--- src/rtl/output_pkg.sv ---
// rtl/output_pkg.sv - shared types and constants for the output scheduler and emitter
package output_pkg;

    typedef enum logic [1:0] {
        ST_IDLE    = 2'd0,
        ST_SEND    = 2'd1,
        ST_RELEASE = 2'd2
    } sched_state_t;

    localparam int OUT_DATA_WIDTH = 16;

    // Next index after idx in a ring of n entries.
    function automatic int wrap_inc(input int idx, input int n);
        return (idx >= n - 1) ? 0 : idx + 1;
    endfunction

endpackage

--- src/rtl/rr_arbiter.sv ---
// rtl/rr_arbiter.sv - combinational round-robin pick starting at rr_ptr
module rr_arbiter #(
    parameter int NUM_REQ = 4
) (
    input  logic [NUM_REQ-1:0]         req,
    input  logic [$clog2(NUM_REQ)-1:0] rr_ptr,
    output logic                       valid,
    output logic [$clog2(NUM_REQ)-1:0] grant_idx
);

    localparam int IDW = $clog2(NUM_REQ);

    int w_idx;

    // Scan from farthest to nearest so the closest set bit at or above rr_ptr wins.
    always_comb begin
        valid     = 1'b0;
        grant_idx = '0;
        w_idx     = 0;
        for (int k = NUM_REQ - 1; k >= 0; k--) begin
            w_idx = int'(rr_ptr) + k;
            if (w_idx >= NUM_REQ) begin
                w_idx = w_idx - NUM_REQ;
            end
            if (req[w_idx]) begin
                valid     = 1'b1;
                grant_idx = IDW'(w_idx);
            end
        end
    end

endmodule

--- src/rtl/output_scheduler.sv ---
// rtl/output_scheduler.sv - round-robin sharing of one output_emitter among NUM_REQ requesters
import output_pkg::*;

module output_scheduler #(
    parameter int NUM_REQ    = 4,
    parameter int DATA_WIDTH = OUT_DATA_WIDTH,
    parameter int TIMEOUT    = DATA_WIDTH + 4
) (
    input  logic                          fast_clk,
    input  logic                          reset,
    input  logic [NUM_REQ-1:0]            req,
    input  logic [NUM_REQ*DATA_WIDTH-1:0] req_data,
    output logic [NUM_REQ-1:0]            ack,
    output logic                          err,
    output logic                          busy,
    output logic [$clog2(NUM_REQ)-1:0]    grant_id,
    output logic [DATA_WIDTH-1:0]         emit_data,
    output logic                          emit_start,
    input  logic                          emit_done
);

    localparam int IDW = $clog2(NUM_REQ);
    localparam int WDW = $clog2(TIMEOUT + 1);

    sched_state_t          r_state;
    logic [IDW-1:0]        r_rr_ptr;
    logic [WDW-1:0]        r_wdog;

    sched_state_t          w_state_nxt;
    logic [IDW-1:0]        w_rr_ptr_nxt;
    logic [WDW-1:0]        w_wdog_nxt;
    logic [IDW-1:0]        w_grant_nxt;
    logic [DATA_WIDTH-1:0] w_data_nxt;
    logic                  w_start_nxt;
    logic [NUM_REQ-1:0]    w_ack_nxt;
    logic                  w_err_nxt;
    logic                  w_pick_valid;
    logic [IDW-1:0]        w_pick_idx;
    int                    w_base;

    rr_arbiter #(
        .NUM_REQ (NUM_REQ)
    ) u_arb (
        .req       (req),
        .rr_ptr    (r_rr_ptr),
        .valid     (w_pick_valid),
        .grant_idx (w_pick_idx)
    );

    always_comb begin
        w_state_nxt  = r_state;
        w_rr_ptr_nxt = r_rr_ptr;
        w_wdog_nxt   = r_wdog;
        w_grant_nxt  = grant_id;
        w_data_nxt   = emit_data;
        w_start_nxt  = emit_start;
        w_ack_nxt    = '0;
        w_err_nxt    = 1'b0;
        w_base       = int'(w_pick_idx) * DATA_WIDTH;
        case (r_state)
            ST_IDLE: begin
                if (w_pick_valid) begin
                    w_grant_nxt = w_pick_idx;
                    w_data_nxt  = req_data[w_base +: DATA_WIDTH];
                    w_start_nxt = 1'b1;
                    w_wdog_nxt  = '0;
                    w_state_nxt = ST_SEND;
                end
            end
            ST_SEND: begin
                // Done wins over a watchdog expiry in the same cycle.
                if (emit_done) begin
                    w_start_nxt         = 1'b0;
                    w_ack_nxt[grant_id] = 1'b1;
                    w_state_nxt         = ST_RELEASE;
                end else if (r_wdog == WDW'(TIMEOUT - 1)) begin
                    w_start_nxt = 1'b0;
                    w_err_nxt   = 1'b1;
                    w_state_nxt = ST_RELEASE;
                end else begin
                    w_wdog_nxt = r_wdog + WDW'(1);
                end
            end
            ST_RELEASE: begin
                w_rr_ptr_nxt = IDW'(wrap_inc(int'(grant_id), NUM_REQ));
                w_state_nxt  = ST_IDLE;
            end
            default: begin
                w_start_nxt = 1'b0;
                w_state_nxt = ST_IDLE;
            end
        endcase
    end

    always_ff @(posedge fast_clk or posedge reset) begin
        if (reset) begin
            r_state    <= ST_IDLE;
            r_rr_ptr   <= '0;
            r_wdog     <= '0;
            grant_id   <= '0;
            emit_data  <= '0;
            emit_start <= 1'b0;
            ack        <= '0;
            err        <= 1'b0;
            busy       <= 1'b0;
        end else begin
            r_state    <= w_state_nxt;
            r_rr_ptr   <= w_rr_ptr_nxt;
            r_wdog     <= w_wdog_nxt;
            grant_id   <= w_grant_nxt;
            emit_data  <= w_data_nxt;
            emit_start <= w_start_nxt;
            ack        <= w_ack_nxt;
            err        <= w_err_nxt;
            busy       <= (w_state_nxt != ST_IDLE);
        end
    end

endmodule

--- config.mk ---
export PLATFORM = ihp-sg13g2
export DESIGN_NAME = output_scheduler
export DESIGN_NICKNAME = d
export VERILOG_FILES = /design/src/rtl/output_pkg.sv /design/src/rtl/rr_arbiter.sv /design/src/rtl/output_scheduler.sv
export SDC_FILE = /design/constraint.sdc
export NUM_CORES = 1
export LEC_CHECK = 0
export ABC_AREA = 1
export BUFFER_PORTS_ARGS = -buffer_cell sg13g2_buf_2
export CORE_AREA = 24 24 103 137
export DETAILED_ROUTE_END_ITERATION = 6
export DIE_AREA = 0 0 127 161
export HOLD_SLACK_MARGIN = 0.08
export PLACE_DENSITY = 0.82
export SYNTH_ARGS = -nofsm -noshare
export SYNTH_HDL_FRONTEND = slang
export SYNTH_SLANG_ARGS = --single-unit
--- constraint.sdc ---
create_clock -name fast_clk -period 1.2 [get_ports fast_clk]
set_input_delay 0.24 -clock fast_clk [delete_from_list [all_inputs] [get_ports fast_clk]]
set_output_delay 0.24 -clock fast_clk [all_outputs]
set_load 0.02 [all_outputs]
--- ihp-sg13g2_excerpts/config.mk ---
# From ihp-sg13g2/config.mk (excerpt)
# A value set with ?= is a default, which the design's own settings replace.
export DONT_USE_CELLS += \
sg13g2_lgcp_1 \
sg13g2_sighold \
sg13g2_slgcp_1 \
sg13g2_dfrbp_2
export CORE_MARGIN ?= 17.5
export PLACE_DENSITY ?= 0.65
export MIN_ROUTING_LAYER    ?= Metal2
export MAX_ROUTING_LAYER    ?= Metal5
--- ihp-sg13g2_excerpts/tech.lef ---
# From ihp-sg13g2/lef/sg13g2_tech.lef (excerpt)
LAYER Metal2
  TYPE ROUTING ;
  DIRECTION VERTICAL ;
  PITCH 0.48 ;
  WIDTH 0.20 ;
END Metal2
LAYER Metal3
  TYPE ROUTING ;
  DIRECTION HORIZONTAL ;
  PITCH 0.42 ;
  WIDTH 0.20 ;
END Metal3
LAYER Metal4
  TYPE ROUTING ;
  DIRECTION VERTICAL ;
  PITCH 0.48 ;
  WIDTH 0.20 ;
END Metal4
LAYER Metal5
  TYPE ROUTING ;
  DIRECTION HORIZONTAL ;
  PITCH 0.42 ;
  WIDTH 0.20 ;
END Metal5
# From ihp-sg13g2/lef/sg13g2_stdcell.lef (excerpt)
SITE CoreSite
  CLASS CORE ;
  SIZE 0.48 BY 3.78 ;
END CoreSite
--- ihp-sg13g2_excerpts/setRC.tcl ---
# From ihp-sg13g2/setRC.tcl (excerpt)
# kohm/um and pF/um, for estimates until the routed wires are extracted.
set_layer_rc -layer Metal2 -resistance 2.53519E-03 -capacitance 1.69121E-04
set_layer_rc -layer Metal3 -resistance 1.54329E-03 -capacitance 1.82832E-04
set_layer_rc -layer Metal4 -resistance 6.31424E-04 -capacitance 1.66454E-04
set_layer_rc -layer Metal5 -resistance 6.84051E-04 -capacitance 8.57431E-05
set_wire_rc -signal -resistance 2.07259E-03 -capacitance 1.73072E-04
set_wire_rc -clock -resistance 2.48603E-03 -capacitance 1.44812E-04
--- ihp-sg13g2_excerpts/cells.lib ---
/* Excerpt of the cell library that the flow read, with its values unchanged. It holds, for a
   selection of cell families, the type with the most total area after synthesis (run 1). Some cells
   of the worst setup path after layout (run 1) are included. Some of that path's arcs have their
   delay table, with only the index points near the path's slews and loads. Of an arc's conditions,
   only those that set its delay on the path are kept. The other tables are samples, cut to their
   first index points. Everything else is left out. */
/* ihp-sg13g2/lib/sg13g2_stdcell_typ_1p20V_25C.lib */
library (sg13g2_stdcell_typ_1p20V_25C) {
  delay_model : table_lookup;
  capacitive_load_unit (1,pf);
  leakage_power_unit : "1pW";
  time_unit : "1ns";
  voltage_unit : "1V";
  nom_temperature : 25;
  nom_voltage : 1.2;
  operating_conditions (sg13g2_stdcell_typ_1p20V_25C) {
    process : 1;
    temperature : 25;
    voltage : 1.2;
  }
  power_lut_template (POWER_7x7ds1) {
    variable_1 : input_transition_time;
    variable_2 : total_output_net_capacitance;
  }
  lu_table_template (TIMING_DELAY_7x7ds1) {
    variable_1 : input_net_transition;
    variable_2 : total_output_net_capacitance;
  }
  power_lut_template (passive_POWER_7x1ds1) {
    variable_1 : input_transition_time;
  }
  cell (sg13g2_a21oi_2) {
    area : 14.5152;
    pin (Y) {
      direction : "output";
      function : "!((A1*A2)+B1)";
      timing () {
        related_pin : "A1";
        timing_sense : negative_unate;
        timing_type : combinational;
        cell_fall (TIMING_DELAY_7x7ds1) {
          index_1 ("0.0186, 0.0966");
          index_2 ("0.001, 0.0468, 0.078");
          values ( \
            "0.0360945, 0.133629, 0.197825", \
            "0.0637239, 0.17566, 0.240317" \
          );
        }
      }
    }
    pin (A1) {
      direction : "input";
      capacitance : 0.00581304;
    }
    pin (A2) {
      direction : "input";
      capacitance : 0.00608028;
    }
    pin (B1) {
      direction : "input";
      capacitance : 0.00564011;
    }
  }
  cell (sg13g2_buf_8) {
    area : 23.5872;
    pin (X) {
      direction : "output";
      function : "A";
      timing () {
        related_pin : "A";
        timing_sense : positive_unate;
        timing_type : combinational;
        cell_rise (TIMING_DELAY_7x7ds1) {
          index_1 ("0.0186, 0.0966");
          index_2 ("0.001, 0.1872");
          values ( \
            "0.0558704, 0.128711", \
            "0.0936785, 0.167695" \
          );
        }
      }
    }
    pin (A) {
      direction : "input";
      capacitance : 0.00856578;
    }
  }
  cell (sg13g2_dfrbpq_1) {
    area : 48.9888;
    cell_leakage_power : 510.516;
    pin (Q) {
      direction : "output";
      function : "IQ";
    }
    pin (CLK) {
      direction : "input";
      capacitance : 0.00276968;
      internal_power () {
        rise_power (passive_POWER_7x1ds1) {
          index_1 ("0.0186, 0.0966");
          values ( \
            "0.0110468, 0.0106605" \
          );
        }
      }
    }
    pin (D) {
      direction : "input";
      capacitance : 0.00141962;
    }
    pin (RESET_B) {
      direction : "input";
      capacitance : 0.00508666;
    }
    ff (IQ,IQN) {
      clear : "RESET_B'";
      clocked_on : "CLK";
      next_state : "D";
    }
  }
  cell (sg13g2_dfrbpq_2) {
    area : 50.8032;
    pin (Q) {
      direction : "output";
      function : "IQ";
      timing () {
        related_pin : "CLK";
        timing_sense : non_unate;
        timing_type : rising_edge;
        cell_rise (TIMING_DELAY_7x7ds1) {
          index_1 ("0.0186, 0.0966");
          index_2 ("0.001, 0.0468");
          values ( \
            "0.167479, 0.239245", \
            "0.205028, 0.276785" \
          );
        }
      }
    }
    pin (CLK) {
      direction : "input";
      capacitance : 0.00277906;
    }
    pin (D) {
      direction : "input";
      capacitance : 0.00142328;
    }
    pin (RESET_B) {
      direction : "input";
      capacitance : 0.00513072;
    }
    ff (IQ,IQN) {
      clear : "RESET_B'";
      clocked_on : "CLK";
      next_state : "D";
    }
  }
  cell (sg13g2_inv_1) {
    area : 5.4432;
    cell_leakage_power : 63.0032;
    pin (Y) {
      direction : "output";
      function : "!(A)";
    }
    pin (A) {
      direction : "input";
      capacitance : 0.00286745;
    }
  }
  cell (sg13g2_inv_8) {
    area : 18.144;
    pin (Y) {
      direction : "output";
      function : "!(A)";
      timing () {
        related_pin : "A";
        timing_sense : negative_unate;
        timing_type : combinational;
        cell_rise (TIMING_DELAY_7x7ds1) {
          index_1 ("0.0966, 0.174");
          index_2 ("0.001, 0.1872");
          values ( \
            "0.0300496, 0.127015", \
            "0.0366033, 0.160663" \
          );
        }
      }
    }
    pin (A) {
      direction : "input";
      capacitance : 0.0224507;
    }
  }
  cell (sg13g2_nand2_2) {
    area : 10.8864;
    pin (Y) {
      direction : "output";
      function : "!(A*B)";
      timing () {
        related_pin : "A";
        timing_sense : negative_unate;
        timing_type : combinational;
        cell_fall (TIMING_DELAY_7x7ds1) {
          index_1 ("0.0186, 0.0966");
          index_2 ("0.001, 0.0468");
          values ( \
            "0.027759, 0.128487", \
            "0.0486642, 0.169885" \
          );
        }
      }
    }
    pin (A) {
      direction : "input";
      capacitance : 0.00559162;
    }
    pin (B) {
      direction : "input";
      capacitance : 0.00571313;
    }
  }
  cell (sg13g2_nand3_1) {
    area : 9.072;
    cell_leakage_power : 87.1848;
    pin (Y) {
      direction : "output";
      function : "!(A*B*C)";
      internal_power () {
        related_pin : "C";
        rise_power (POWER_7x7ds1) {
          index_1 ("0.0186, 0.0966");
          index_2 ("0.001, 0.0234, 0.039");
          values ( \
            "0.00232837, 0.00234017, 0.00230095", \
            "0.00211818, 0.00223454, 0.0022288" \
          );
        }
      }
    }
    pin (A) {
      direction : "input";
      capacitance : 0.00287977;
    }
    pin (B) {
      direction : "input";
      capacitance : 0.00300949;
    }
    pin (C) {
      direction : "input";
      capacitance : 0.00297917;
    }
  }
  cell (sg13g2_o21ai_1) {
    area : 9.072;
    pin (Y) {
      direction : "output";
      function : "!((A1+A2)*B1)";
      timing () {
        related_pin : "B1";
        timing_sense : negative_unate;
        timing_type : combinational;
        when : "(!A1 * A2)";
        cell_rise (TIMING_DELAY_7x7ds1) {
          index_1 ("0.0186, 0.0966");
          index_2 ("0.001, 0.0234");
          values ( \
            "0.0262113, 0.103863", \
            "0.049992, 0.147256" \
          );
        }
      }
    }
    pin (A1) {
      direction : "input";
      capacitance : 0.00337155;
    }
    pin (A2) {
      direction : "input";
      capacitance : 0.0033406;
    }
    pin (B1) {
      direction : "input";
      capacitance : 0.00320963;
    }
  }
}
-- After elaboration in Yosys (flattened, before gate mapping)
Cells that the tools add are included.
- register bits: 34
- latch bits: 0
- RAM bits: 0
- ROM bits: 0
- input port bits: 71
- memories: 0
- add/subtract/negate cells: 9
- $mul: 0
- div/mod/pow operators: 0
- magnitude comparators: 11
- equality and inequality tests: 7
- shifts and indexed selects: 1
- mux-type cells: 44
- bitwise logic cells: 1
- reduce and logical (&&, ||, !) cells: 7
- operators by type and width (operator ; number):
    32-bit by 4-bit less-than comparator with 1-bit output (second input constant) ; 4
    32-bit two-way mux ; 4
    32-bit by 4-bit >= comparator with 1-bit output (second input constant) ; 3
    32-bit by 4-bit subtractor with 32-bit output (second input constant) ; 3
    64-bit by 7-bit indexed part select with 16-bit output ; 1
    1-bit two-way mux ; 19
    2-bit two-way mux ; 8
    5-bit two-way mux ; 3
    5-bit case mux with 2 select lines ; 1
    1-bit binary-select mux with 2-bit select ; 4
    4-bit two-way mux ; 2
    2-bit by 2-bit adder with 3-bit output (second input constant) ; 2
    5-bit by 1-bit adder with 5-bit output (second input constant) ; 1
    5-bit == test (second input constant) ; 1
    2-bit != test (second input constant) ; 2
    2-bit case mux with 2 select lines ; 1
    4-bit AND reduction ; 1
    2-bit nonzero test ; 2
    2-bit by 3-bit subtractor with 4-bit output (second input constant) ; 1
    2-bit by 1-bit adder with 3-bit output (second input constant) ; 1
    2-bit by 3-bit >= comparator with 1-bit output (second input constant) ; 1
    2-bit by 3-bit less-than comparator with 1-bit output (second input constant) ; 1
    3-bit != test (second input constant) ; 1
    1-bit case mux with 3 select lines ; 1
    12 further kinds ; 12

-- Longest topological paths before layout
Gate-level depths: netlist (run 1).
- depth after elaboration: 13
- gate-level depth with buffers: 15
- gate-level depth less buffers: 13

-- Cells and area by module
Synthesis (run 1) repeated with hierarchy kept, for this count alone.
- cells, all modules: 298
- area, all modules: 3993.5 um^2
- by module, submodules not included (module ; instances ; cells an instance ; area an instance (um^2)):
    output_scheduler ; 1 ; 260 ; 3592.5
    rr_arbiter ; 1 ; 38 ; 401.0

-- Least setup slack after synthesis (run 1)
OpenSTA, ideal clock, no wires.
- path kind: reg2reg
- start: reg r_rr_ptr[0]
- end: reg emit_data[0]
- setup time: 0.127 ns
- arrival time: 1.090 ns
- data required time: 1.073 ns
- path slack: -0.017 ns
- cell stages (with the launch flop): 13
- buffers on the path: 3
- period minus slack after synthesis: 1.217 ns
- path through: dfrbpq_1 -> buf_8 -> nand2_1 -> nand2_1 -> nand2_1 -> nand3_1 -> nand3_1 -> nand2_2 -> inv_2 -> buf_8 -> buf_8 -> o21ai_1 -> nand3_1
- cells in the longest elaborated chain, start to end: 11
- elaborated cells on any way between the ends: 37
- classes of those cells: add/sub (7); order compare (4); shift (1); mux (24); reduce/logical (1)
- RTL lines (item ; RTL line ; text):
    start: declaration ; output_scheduler.sv:26 ; logic [IDW-1:0] r_rr_ptr;
    start signal: assignment ; output_scheduler.sv:108 ; r_rr_ptr <= w_rr_ptr_nxt;
    2-bit by 2-bit adder with 3-bit output ; rr_arbiter.sv:21 ; w_idx = int'(rr_ptr) + k;
    32-bit by 4-bit subtractor with 32-bit output / 32-bit by 4-bit >= comparator with 1-bit output (equally long branches) ; rr_arbiter.sv:23, rr_arbiter.sv:22 ;
    32-bit two-way mux ; rr_arbiter.sv:22 ; if (w_idx >= NUM_REQ) begin
    1-bit binary-select mux with 2-bit select ; rr_arbiter.sv:25 ; if (req[w_idx]) begin
    1-bit two-way mux (implied by the code) (2 in series) ; rr_arbiter.sv:25 ;
    2-bit two-way mux / 1-bit two-way mux (equally long branches) (4 in series) ; rr_arbiter.sv:25 ;
    64-bit by 7-bit indexed part select with 16-bit output / 2-bit AND reduction (equally long branches) ; - ;
    end signal: assignment ; output_scheduler.sv:111 ; emit_data <= w_data_nxt;
    end: declaration ; output_scheduler.sv:17 ; output logic [DATA_WIDTH-1:0] emit_data,
Several ways; a longest one is shown, not always the timed one. The select of a mux whose other input is x is not followed.
A chain may end at the register's enable or synchronous reset.

-- Worst setup path in the final report (run 1)
- start: reg r_rr_ptr[0]
- end: reg emit_data[13]
Same word-level chain as after synthesis.

-- The excerpt's cells in the synthesized netlist (run 1)
- instances and area (cell type ; number ; total area (um^2)):
    dfrbpq_1 ; 34 ; 1665.6
    nand3_1 ; 45 ; 408.2
    inv_1 ; 29 ; 157.9
    o21ai_1 ; 16 ; 145.2
    buf_8 ; 4 ; 94.3
    nand2_2 ; 4 ; 43.5
    inv_8 ; 1 ; 18.1
    other types (19) ; 140 ; 1228.3
    total ; 273 ; 3761.2

-- Cell delays on the worst setup path of the routed design (run 1)
Extracted parasitics: loads include the wires, and delays are computed at the effective capacitance, not at the whole load.
- path kind: reg2reg
- launch clock arrival: 0.2178 ns
- arcs (cell type ; arc ; edges ; wire delay to the input (ns) ; slew at the input (ns) ; fanout ; load capacitance (pF) ; arc delay (ns)):
    dfrbpq_2 ; CLK -> Q ; rise -> rise ; 0.0000 ; 0.0380 ; 1 ; 0.0093 ; 0.1898
    buf_8 ; A -> X ; rise -> rise ; 0.0000 ; 0.0335 ; 8 ; 0.0613 ; 0.0862
    inv_8 ; A -> Y ; rise -> fall ; 0.0014 ; 0.0426 ; 5 ; 0.0310 ; 0.0311
    nand2b_2 ; B -> Y ; fall -> rise ; 0.0003 ; 0.0213 ; 2 ; 0.0113 ; 0.0360
    nand2_2 ; A -> Y ; rise -> fall ; 0.0001 ; 0.0398 ; 2 ; 0.0110 ; 0.0565
    nand2_2 ; B -> Y ; fall -> rise ; 0.0002 ; 0.0464 ; 2 ; 0.0070 ; 0.0428
    nand3_1 ; C -> Y ; rise -> fall ; 0.0000 ; 0.0322 ; 2 ; 0.0072 ; 0.0995
    nand3_1 ; A -> Y ; fall -> rise ; 0.0001 ; 0.0826 ; 2 ; 0.0117 ; 0.0829
    nand2_2 ; A -> Y ; rise -> fall ; 0.0001 ; 0.0688 ; 3 ; 0.0436 ; 0.1467
    inv_8 ; A -> Y ; fall -> rise ; 0.0006 ; 0.1441 ; 7 ; 0.0771 ; 0.0790
    buf_8 ; A -> X ; rise -> rise ; 0.0009 ; 0.0674 ; 5 ; 0.0260 ; 0.0892
    a21oi_2 ; A1 -> Y ; rise -> fall ; 0.0006 ; 0.0280 ; 1 ; 0.0047 ; 0.0474
    o21ai_1 ; B1 -> Y ; fall -> rise ; 0.0000 ; 0.0357 ; 1 ; 0.0069 ; 0.0530
    nand3_1 ; B -> Y ; rise -> fall ; 0.0001 ; 0.1010 ; 1 ; 0.0059 ; 0.1119
- arrival time: 1.3742 ns
- data required time: 1.2873 ns
- path slack: -0.0869 ns

==> impl_metrics.ini, run 1 <==
[placed_design]
place.detailed.hpwl_mm = 8.301
routability_congestion = 0.5497
total_of_buffers_placed_on_input_and_output_ports = 95
detailed_place.area_um2 = 4924
detailedPlace.worstSlack_ns = -0.1635
post-place-cells = 404

[synthesis]
ys_seq_elements = 34
post_synth_most_frequent_cells = sg13g2_nand3_1, sg13g2_nand2_1, sg13g2_nand2b_1
yosysMostFrequentCell = sg13g2_nand3_1
synth.yosys.seq_area_share_pct = 44.28
count_of_cell_types_in_the_netlist = 26
yosysWarningCount = 1
post-synth-top-area-fraction_pct = 44.28
postSynthCellCount = 273
synthTopCellsByArea = sg13g2_dfrbpq_1, sg13g2_nand3_1, sg13g2_nand2b_1
syn-num-nets = 344
syn-cell-area_um2 = 3761
post-synth-top-area-cell = sg13g2_dfrbpq_1
synth_top_flop_cell = sg13g2_dfrbpq_1
syn_area_per_cell_um2 = 13.78

[grt]
grt_first_pass_wirelength_mm = 15.27
grt_overflow_total = 0
vias_in_the_first_global_route = 2320
grt_max_degree = 9
number_of_antenna_violations_at_the_first_check_in_global_routing = 0
grt_util_all_layers_pct = 6.882

[drt]
dr_total_vias = 2223
drcViolationCount = 0
viasPerCell = 5.206
final_antenna_net_count = 0
routed_wire_length_mm = 9.984
first_iter_violations = 144
firstDrtPassIters = 4
routedWlPerCell_um = 23.38

[setup_path]
required_arrival_time_at_the_worst_endpoint_ns = 1.29
worst_setup_path_end_kind = flop
slowest_cp_cell = sg13g2_dfrbpq_2
crit_path_start_kind = flop
worstSetupPathType = reg -> reg
crit_chain = buf_8 > inv_8 > nand2b_2 > nand2_2 > nand2_2 > nand3_1 > nand3_1 > nand2_2 > inv_8 > buf_8 > a21oi_2 > o21ai_1 > nand3_1
crit_fanout = 8
cp_slowest_stage_delay_ns = 0.19
r2r_slack_ns = -0.09
arrival_time_worst_endpoint_ns = 1.37

[floorplan]
die_x_um = 127
num_rows = 29
die-height_um = 161
floorplan.die_area_um2 = 20450
n_tap_cell = 0
placeableCoreArea_um2 = 8629
initial_core_util_pct = 43.59
ios = 96

[timing]
final_hold_viol_count = 0
max_freq_mhz = 777.1
final_min_period_over_clock_period_pct = 107.2
fanout_violations = 0
finalSetupViolCount = 16
final-max-slew-violation-count = 0
finClkSkew_ns = 0.005145
worst_pin_slew_ns = 0.2321
fin_crit_ns = 1.287
relSlewSlack_pct = 90.74
setup_repair_after_global_routing_missed_its_margin = true
timing.final.ws_setup_ns = -0.08691

[clock_network]
cts.clk_slew.worst_paths_ns = 0.04
tritoncts.num_buffers = 9
tritoncts_clock_tree = built
numClockSinks = 34
worst_skew_pair.late_latency_ns = 0.22
cts_root_buf = sg13g2_buf_4
cts_htree_levels = 3
clock_path_buffers = 2

[cells_and_area]
fin_area_um2 = 5342
multi_input_area_um2 = 1813
regArea_um2 = 1667
num-fill-cells = 473
syn2layout_area_growth_pct = 42.02
fin_cells = 427
insertedDiodeCount = 0
drive_gt1_share_pct = 34.89
final_net_count = 494

[run_status]
violations_in_the_final_reports = setup timing
run_status = finished with violations

[min_path]
hold_path.class = in -> reg

[power]
vdd_ir_drop_max_uv = 13070
total_power_uw = 6538
cellPowerDensity_nw_per_um2 = 1224
leakage_uw = 0.2433

[job]
cap_viol_max_count = 0
-- per-stage QoR --
| step | util [%] | setup TNS, ns | hold slack [ns] |
|---|---|---|---|
| detailed placement | 57.06 | -2.288 | 0.2926 |
| global route | 61.90 | -3.402 | 0.1437 |
| floorplan | - | -0.05558 | 0.2791 |
| global placement | 57.06 | -1.462 | 0.2841 |
| CTS | 60.47 | -0.7655 | 0.1534 |
| finish | 61.90 | -0.9333 | 0.1663 |
-- cell usage in the layout, fill, tap and decap left out, types with 8 or more instances in the layout --
master	n
sg13g2_nor2_1	8
sg13g2_nand2_1	34
sg13g2_nand2_2	13
sg13g2_nand2b_1	43
sg13g2_a21oi_1	11
sg13g2_buf_4	10
sg13g2_inv_1	34
sg13g2_o21ai_1	16
sg13g2_nand3_1	45
sg13g2_buf_2	101
sg13g2_buf_1	36
sg13g2_dfrbpq_1	33
sg13g2_buf_8	9
-- worst paths after layout --
| path | from | endpoint | depth (start not counted) |
|---|---|---|---|
| max | r_rr_ptr[0] | emit_data[13] | 13 |
| min | emit_done | err | 2 |
| max reg2reg | r_rr_ptr[0] | emit_data[13] | 13 |
| min reg2reg | emit_data[11] | emit_data[11] | 2 |
| max in group asynchronous | reset | emit_data[13] | 3 |
| min in group asynchronous | reset | r_wdog[1] | 2 |
-- cells by family (layout without fill, tap and decap cells) --
logic type / Yosys count / after routing / share of synthesized area, %
buffers and inverters: 42 / 196 / 9.117
xor gates and xnor gates: 4 / 4 / 1.544
and+or+nand+nor: 159 / 159 / 36.71
AOI/OAI and AO/OA: 34 / 34 / 8.344
DFF: 34 / 34 / 44.28
-- per-layer routing --
layer / vias to the layer above / global-route usage [%] / routed length [um]
Metal3: 61 / 9.806 / 4113
Metal5: - / 0 / 0
Metal2: 948 / 18.60 / 5541
Metal4: 0 / 0.09027 / 329
Metal1: 1214 / - / -
-- final cells by class --
class | instances | area share [%]
flip-flops and latches | 34 | 31.22
multi-input cells | 197 | 33.93
clock buffers | 9 | 2.446
repair buffers | 149 | 27.99
clock inverters | 6 | 0.6114
inverters | 32 | 3.804
-- report_power, final --
part,switching [uW],internal [uW]
sequential,180,2220
clock,262,289
combinational,1850,1730
total,2290,4240
-- what timing repair did --
action | CTS | global route
gates resized for setup | 19 | 14
setup buffers | 3 | 5
endpoints found under the setup margin | 19 | 24
hold buffers | 0 | 0
pin swaps | 7 | 12
-- sequential cells by signal, indices dropped and copies added (netlist names) --
name        flops
emit_data      16
r_wdog          5
ack             4
grant_id        2
r_rr_ptr        2
r_state         2
busy            1
emit_start      1
err             1
-- worst max-delay path, delay by kind of cell (launching register included) --
family,cells,cell delay (ns)
simple gates,7,0.58
flops,1,0.19
buf+inv,4,0.29
compound gates,2,0.10
No activity file was read; power rests on OpenSTA's default activity.
==> run 2: changes to the inputs <==
- CORE_AREA: 24 24 103 137 -> 24 24 90 158
- DIE_AREA: 0 0 127 161 -> 0 0 114 182
==> run 2 against run 1 <==
The flow still finishes with violations (setup timing). Total power is 15% higher. Global-route usage is 0.40 points higher. Routed wire length is 11% higher. Clock power is 3% higher. Sequential share of layout area is 2.5 points lower. Critical path depth stayed put. Cell count is 2.6% higher. Hold slack worse by 0.0087 ns. Clock skew is 0.0021 ns lower. Register-to-register slack worse by 0.03 ns. Sequential cell count stayed put. Fmax is 2.3% lower. Highest routed layer unchanged.
==> impl_metrics.ini, run 2 (synthesis gave the netlist of run 1 again) <==
[drt]
final_antenna_net_count = 0
dr_total_vias = 2377
first_iter_violations = 215
route.metal4.wl_um = 698
viasPerCell = 5.427
drcViolationCount = 0
routed_wire_length_mm = 11.06
firstDrtPassIters = 4
routedWlPerCell_um = 25.25
metal3_length_mm = 3.642
metal2_wl_mm = 6.721

[power]
cellPowerDensity_nw_per_um2 = 1299
switching_share_pct = 34.41
netSwitchingPower_uw = 2590
vdd_ir_drop_max_uv = 19370
pwr-share-comb_pct = 60.5
p_seq_share_pct = 32.0
internal_power_uw = 4935
total_power_uw = 7525
p_clk_share_pct = 7.5
leakage_uw = 0.2162

[cells_and_area]
reg_top3 = emit_data (16), r_wdog (5), ack (4)
num-fill-cells = 431
syn2layout_area_growth_pct = 54.03
final_net_count = 505
leading_cell_type_in_the_layout_fill_and_taps_excluded = sg13g2_buf_2
largest_reg_flops = 16
drive_gt1_share_pct = 38.81
mostFrequentLayoutCells = sg13g2_buf_2, sg13g2_nand3_1, sg13g2_nand2b_1
register_with_the_most_flip_flops = emit_data
insertedDiodeCount = 0

[setup_path]
worstSetupPathType = reg -> reg
worst_setup_path_end_kind = flop
required_arrival_time_at_the_worst_endpoint_ns = 1.31
crit_path_start_kind = flop
r2r_start = r_rr_ptr[0]
crit_fanout = 8
r2r_slack_ns = -0.12
arrival_time_worst_endpoint_ns = 1.42
timing.reg2reg.worst_path_depth = 13
crit-reg2reg-capture = emit_data[3]

[timing]
tns_ns = -1.741
timing.final.ws_setup_ns = -0.1169
relSlewSlack_pct = 91.61
final_min_period_over_clock_period_pct = 109.7
setup_repair_after_global_routing_missed_its_margin = true
worst_pin_slew_ns = 0.2104
finalSetupViolCount = 24
finClkSkew_ns = 0.003010
fin_crit_ns = 1.317
final_hold_viol_count = 0
final-max-slew-violation-count = 0
max_freq_mhz = 759.4
fanout_violations = 0

[min_path]
worstHoldPathCells = 2
holdCritStartpoint = emit_done
hold_path.class = in -> reg
timing.hold.worst_endpoint = err

[clock_network]
worst_skew_pair.late_latency_ns = 0.22
cts_root_buf = sg13g2_buf_4
cts_htree_levels = 3
numClockSinks = 34
tritoncts.num_buffers = 9
tritoncts_clock_tree = built
cts.clk_slew.worst_paths_ns = 0.04
clock_path_buffers = 2

[grt]
number_of_antenna_violations_at_the_first_check_in_global_routing = 0
grt_max_degree = 9
grt_util_all_layers_pct = 7.283
vias_in_the_first_global_route = 2259
grt_first_pass_wirelength_mm = 15.90
grt_overflow_total = 0

[floorplan]
floorplan.die_area_um2 = 20750
ios = 96
die_x_um = 114
num_rows = 34
placeableCoreArea_um2 = 8451
initial_core_util_pct = 44.50
die-height_um = 182
n_tap_cell = 0

[placed_design]
total_of_buffers_placed_on_input_and_output_ports = 95
place.detailed.hpwl_mm = 8.721
routability_congestion = 0.5429

[run_status]
run_status = finished with violations
violations_in_the_final_reports = setup timing

[job]
cap_viol_max_count = 0
-- run 2: through the flow --
stage	worst slack [ns]	std cells	util (%)	area, um2	hold slack, ns
after floorplan	-0.006360	273	-	3772	0.2791
after global placement	-0.2366	409	58.69	4961	0.2821
after detailed placement	-0.2422	409	58.69	4961	0.2873
after CTS	-0.07849	439	66.02	5579	0.1542
after global routing	-0.2121	438	68.55	5793	0.1455
final	-0.1169	438	68.55	5793	0.1577
-- run 2: worst max path at each step --
stage / start / endpoint / slack (ns) / cells past startpoint
2_1_floorplan: r_rr_ptr[0] / emit_data[0] / -0.006 / 14
3_3_place_gp: req[3] / emit_data[2] / -0.24 / 12
3_5_place_dp: req[3] / emit_data[2] / -0.24 / 12
4_1_cts: r_rr_ptr[0] / emit_data[2] / -0.08 / 13
5_1_grt: r_rr_ptr[0] / emit_data[5] / -0.21 / 14
6_report: r_rr_ptr[0] / emit_data[3] / -0.12 / 13
-- run 2: layer usage --
metal   vias to the layer above  track usage [%]  part of all wire [%]
Metal5                        -                0                     0
Metal1                     1238                -                     -
Metal4                        0           0.2008                   6.3
Metal3                      101            8.327                    33
Metal2                     1038            22.03                    61
-- run 2: critical path, cell delays in order (launching register included) --
cell	delay, ns
sg13g2_dfrbpq_1	0.19
sg13g2_buf_8	0.10
sg13g2_inv_8	0.03
sg13g2_nand2b_2	0.03
sg13g2_nand2_2	0.06
sg13g2_nand2_2	0.05
sg13g2_nand2b_2	0.10
sg13g2_nand3_1	0.07
sg13g2_buf_4	0.11
sg13g2_buf_8	0.08
sg13g2_nor2_2	0.12
sg13g2_buf_8	0.12
sg13g2_nand3_1	0.08
sg13g2_nand3_1	0.06
-- run 2: final cells by class --
type | instances | area, um2 | share of cell area, %
multi-input cells | 197 | 1856 | 32.04
repair buffers | 160 | 1876 | 32.38
clock inverters | 6 | 32.66 | 0.5637
flip-flops and latches | 34 | 1666 | 28.75
inverters | 32 | 232.2 | 4.009
clock buffers | 9 | 130.6 | 2.255
-- run 2: power groups by stage --
stage	Combinational [uW]	Clock, uW	Sequential, uW
2_1_floorplan	1760	0	2580
3_3_place_gp	2930	0	2390
3_5_place_dp	3040	0	2410
4_1_cts	3990	568	2400
5_1_grt	4920	618	2450
6_report	4550	566	2410
-- run 2: what timing repair did --
action / CTS / global route
endpoints found under the setup margin: 25 / 26
setup buffers: 16 / 5
hold buffers: 0 / 0
gates resized for setup: 45 / 26
pin swaps: 27 / 9
==> run 3: changes to the inputs <==
- CORE_AREA: 24 24 90 158 -> 24 24 89 155
- DIE_AREA: 0 0 114 182 -> 0 0 113 179
- PLACE_DENSITY: 0.82 -> 0.85
- SYNTH_HIERARCHICAL: unset -> 1
- clock period: 1.2 -> 1.3 ns (I/O delays scaled with it)
==> run 3 against run 2 <==
The run still ends with setup timing unresolved. Register-to-register slack is essentially flat. Clock skew down 0.00052 ns. Synthesized area is 6.2% higher. Synthesized cell count grew 9.2%. First-iteration DRC count down 31%. Fmax shrank 7.0%. Hold slack better by 0.017 ns. Final area down 4.5%. Die area shrank 2.5%. Via count up 2.6%. Worst setup slack is essentially flat.
==> impl_metrics.ini, run 3 <==
[job]
cap_viol_max_count = 0

[setup_path]
slowest_cp_cell = sg13g2_dfrbpq_2
crit_fanout = 8
cp_slowest_stage_delay_ns = 0.20
worstSetupPathType = reg -> reg
critPathTopFamily = simple AND/OR/NAND/NOR gates
worst-path-buf-inv = 3
r2r_start = r_rr_ptr[0]
crit_chain = buf_8 > xnor2_1 > nand2_2 > nand2_2 > nand2_2 > nand3_1 > nand2_2 > buf_8 > buf_8 > o21ai_1 > a21oi_1 > a21oi_2 > a21oi_2
crit_path_start_kind = flop
worst_setup_path_end_kind = flop
critPathMostFrequentCell = sg13g2_nand2_2
required_arrival_time_at_the_worst_endpoint_ns = 1.40
arrival_time_worst_endpoint_ns = 1.52
startpoint = r_rr_ptr[0]

[floorplan]
n_tap_cell = 0
placeableCoreArea_um2 = 8328
die_x_um = 113
num_rows = 34
die-height_um = 179
ios = 96
initial_core_util_pct = 47.95
floorplan.die_area_um2 = 20230

[timing]
timing.final.ws_setup_ns = -0.1167
fanout_violations = 0
final-max-slew-violation-count = 0
relSlewSlack_pct = 91.46
final_hold_viol_count = 0
finalSetupViolCount = 16
worst_pin_slew_ns = 0.2142
final_min_period_over_clock_period_pct = 109.0
finClkSkew_ns = 0.002492
tns_ns = -1.263
fin_crit_ns = 1.417
max_freq_mhz = 705.9
setup_repair_after_global_routing_missed_its_margin = true

[grt]
vias_in_the_first_global_route = 2220
grt_max_degree = 9
number_of_antenna_violations_at_the_first_check_in_global_routing = 0
grt_util_all_layers_pct = 6.995
grt_first_pass_wirelength_mm = 15.06
grt_overflow_total = 0

[drt]
firstDrtPassIters = 4
dr_total_vias = 2439
drcViolationCount = 0
first_iter_violations = 149
metal3_length_mm = 3.489
viasPerCell = 5.444
routed_wire_length_mm = 10.06
route.metal4.wl_um = 450
routedWlPerCell_um = 22.46
final_antenna_net_count = 0
metal2_wl_mm = 6.120

[clock_network]
numClockSinks = 34
cts_root_buf = sg13g2_buf_4
tritoncts.num_buffers = 9
cts.clk_slew.worst_paths_ns = 0.04
cts_htree_levels = 3
cts.hold.buffers_added = 0
worst_skew_pair.late_latency_ns = 0.22
tritoncts_clock_tree = built
clock_path_buffers = 2

[synthesis]
post_synth_most_frequent_cells = sg13g2_a21oi_1, sg13g2_inv_1, sg13g2_dfrbpq_1
yosysWarningCount = 4
post-synth-top-area-fraction_pct = 41.71
synth_top_flop_cell = sg13g2_dfrbpq_1
syn-num-nets = 369
ys_seq_elements = 34
synthTopCellsByArea = sg13g2_dfrbpq_1, sg13g2_a21oi_1, sg13g2_o21ai_1
postSynthCellCount = 298
syn_area_per_cell_um2 = 13.40
yosysMostFrequentCell = sg13g2_a21oi_1
syn-cell-area_um2 = 3993
synth.yosys.seq_area_share_pct = 41.71
post-synth-top-area-cell = sg13g2_dfrbpq_1
count_of_cell_types_in_the_netlist = 25

[run_status]
run_status = finished with violations
violations_in_the_final_reports = setup timing

[cells_and_area]
largest_reg_flops = 16
register_with_the_most_flip_flops = emit_data
fin_area_um2 = 5534
syn2layout_area_growth_pct = 38.57
mostFrequentLayoutCells = sg13g2_buf_2, sg13g2_a21oi_1, sg13g2_inv_1
num-fill-cells = 435
drive_gt1_share_pct = 39.96
multi_input_area_um2 = 1911
leading_cell_type_in_the_layout_fill_and_taps_excluded = sg13g2_buf_2
insertedDiodeCount = 0
final_net_count = 515
reg_top3 = emit_data (16), r_wdog (5), ack (4)
regArea_um2 = 1667

[placed_design]
routability_congestion = 0.5687
detailed_place.area_um2 = 5135
place.detailed.hpwl_mm = 8.307
total_of_buffers_placed_on_input_and_output_ports = 95

[min_path]
holdCritStartpoint = emit_done
hold_path.class = in -> reg
[run 3: cell types whose count changed after synthesis, moves of 3 or more]
cell | previous run | this run
sg13g2_nand2_1 | 43 | 28
sg13g2_nor3_1 | 7 | 3
sg13g2_nor2_2 | 2 | 5
sg13g2_nand2_2 | 4 | 16
sg13g2_a21oi_1 | 16 | 49
sg13g2_inv_1 | 29 | 38
sg13g2_and2_1 | 0 | 7
sg13g2_nor3_2 | 0 | 3
sg13g2_nand3_1 | 45 | 13
sg13g2_buf_4 | 1 | 5
sg13g2_nor2_1 | 8 | 33
sg13g2_o21ai_1 | 16 | 31
sg13g2_nand2b_1 | 43 | 14
[run 3: final timing paths]
| path | endpoint | slack [ns] | cells after the start |
|---|---|---|---|
| min in group asynchronous | r_wdog[4] | 0.37 | 2 |
| setup / recovery | emit_data[2] | -0.12 | 13 |
| hold / removal | err | 0.17 | 2 |
| max in group asynchronous | ack[3] | 0.64 | 3 |
| setup reg to reg | emit_data[2] | -0.12 | 13 |
| hold reg to reg | ack[0] | 0.30 | 1 |
[run 3: final cells by class]
class / count / area share (%)
inverters: 43 / 4.754
flip-flops and latches: 34 / 30.13
multi-input cells: 207 / 34.52
repair buffers: 149 / 27.64
clock inverters: 6 / 0.5902
clock buffers: 9 / 2.361
[run 3: cell families after synthesis]
family                 count (synthesis)  synth area share [%]
buffers and inverters                 57                 12.09
XOR/XNOR                               2                0.7269
AO/OA/AOI/OAI                         81                 18.49
AND/OR/NAND/NOR                      124                 26.99
flip-flops                            34                 41.71
[run 3: routing by layer]
metal   global-route usage, %  part of all wire [%]
Metal2                  21.49                    61
Metal3                  8.121                    35
Metal4                      0                   4.5
Metal5                      0                     0
[run 3: per-stage QoR]
| stage | setup slack [ns] | utilization (%) | hold WS [ns] | std cells |
|---|---|---|---|---|
| 3_3_place_gp | -0.08617 | 61.66 | 0.2735 | 425 |
| 6_report | -0.1167 | 66.45 | 0.1748 | 448 |
| 5_1_grt | -0.2085 | 66.45 | 0.1563 | 448 |
| 4_1_cts | -0.07186 | 64.62 | 0.1688 | 441 |
| 2_1_floorplan | 0.04571 | - | 0.2769 | 298 |
| 3_5_place_dp | -0.1659 | 61.66 | 0.2893 | 425 |
[run 3: timing repair]
action,4_1_cts,5_1_grt
cloned,0,0
setup buffers,2,7
resized for setup,10,22
pin swaps,16,12
endpoints found under the setup margin,16,23
Power of run 3 is not shown: default switching activity piles up to over one toggle a cycle in this logic, so the estimate is an artifact.
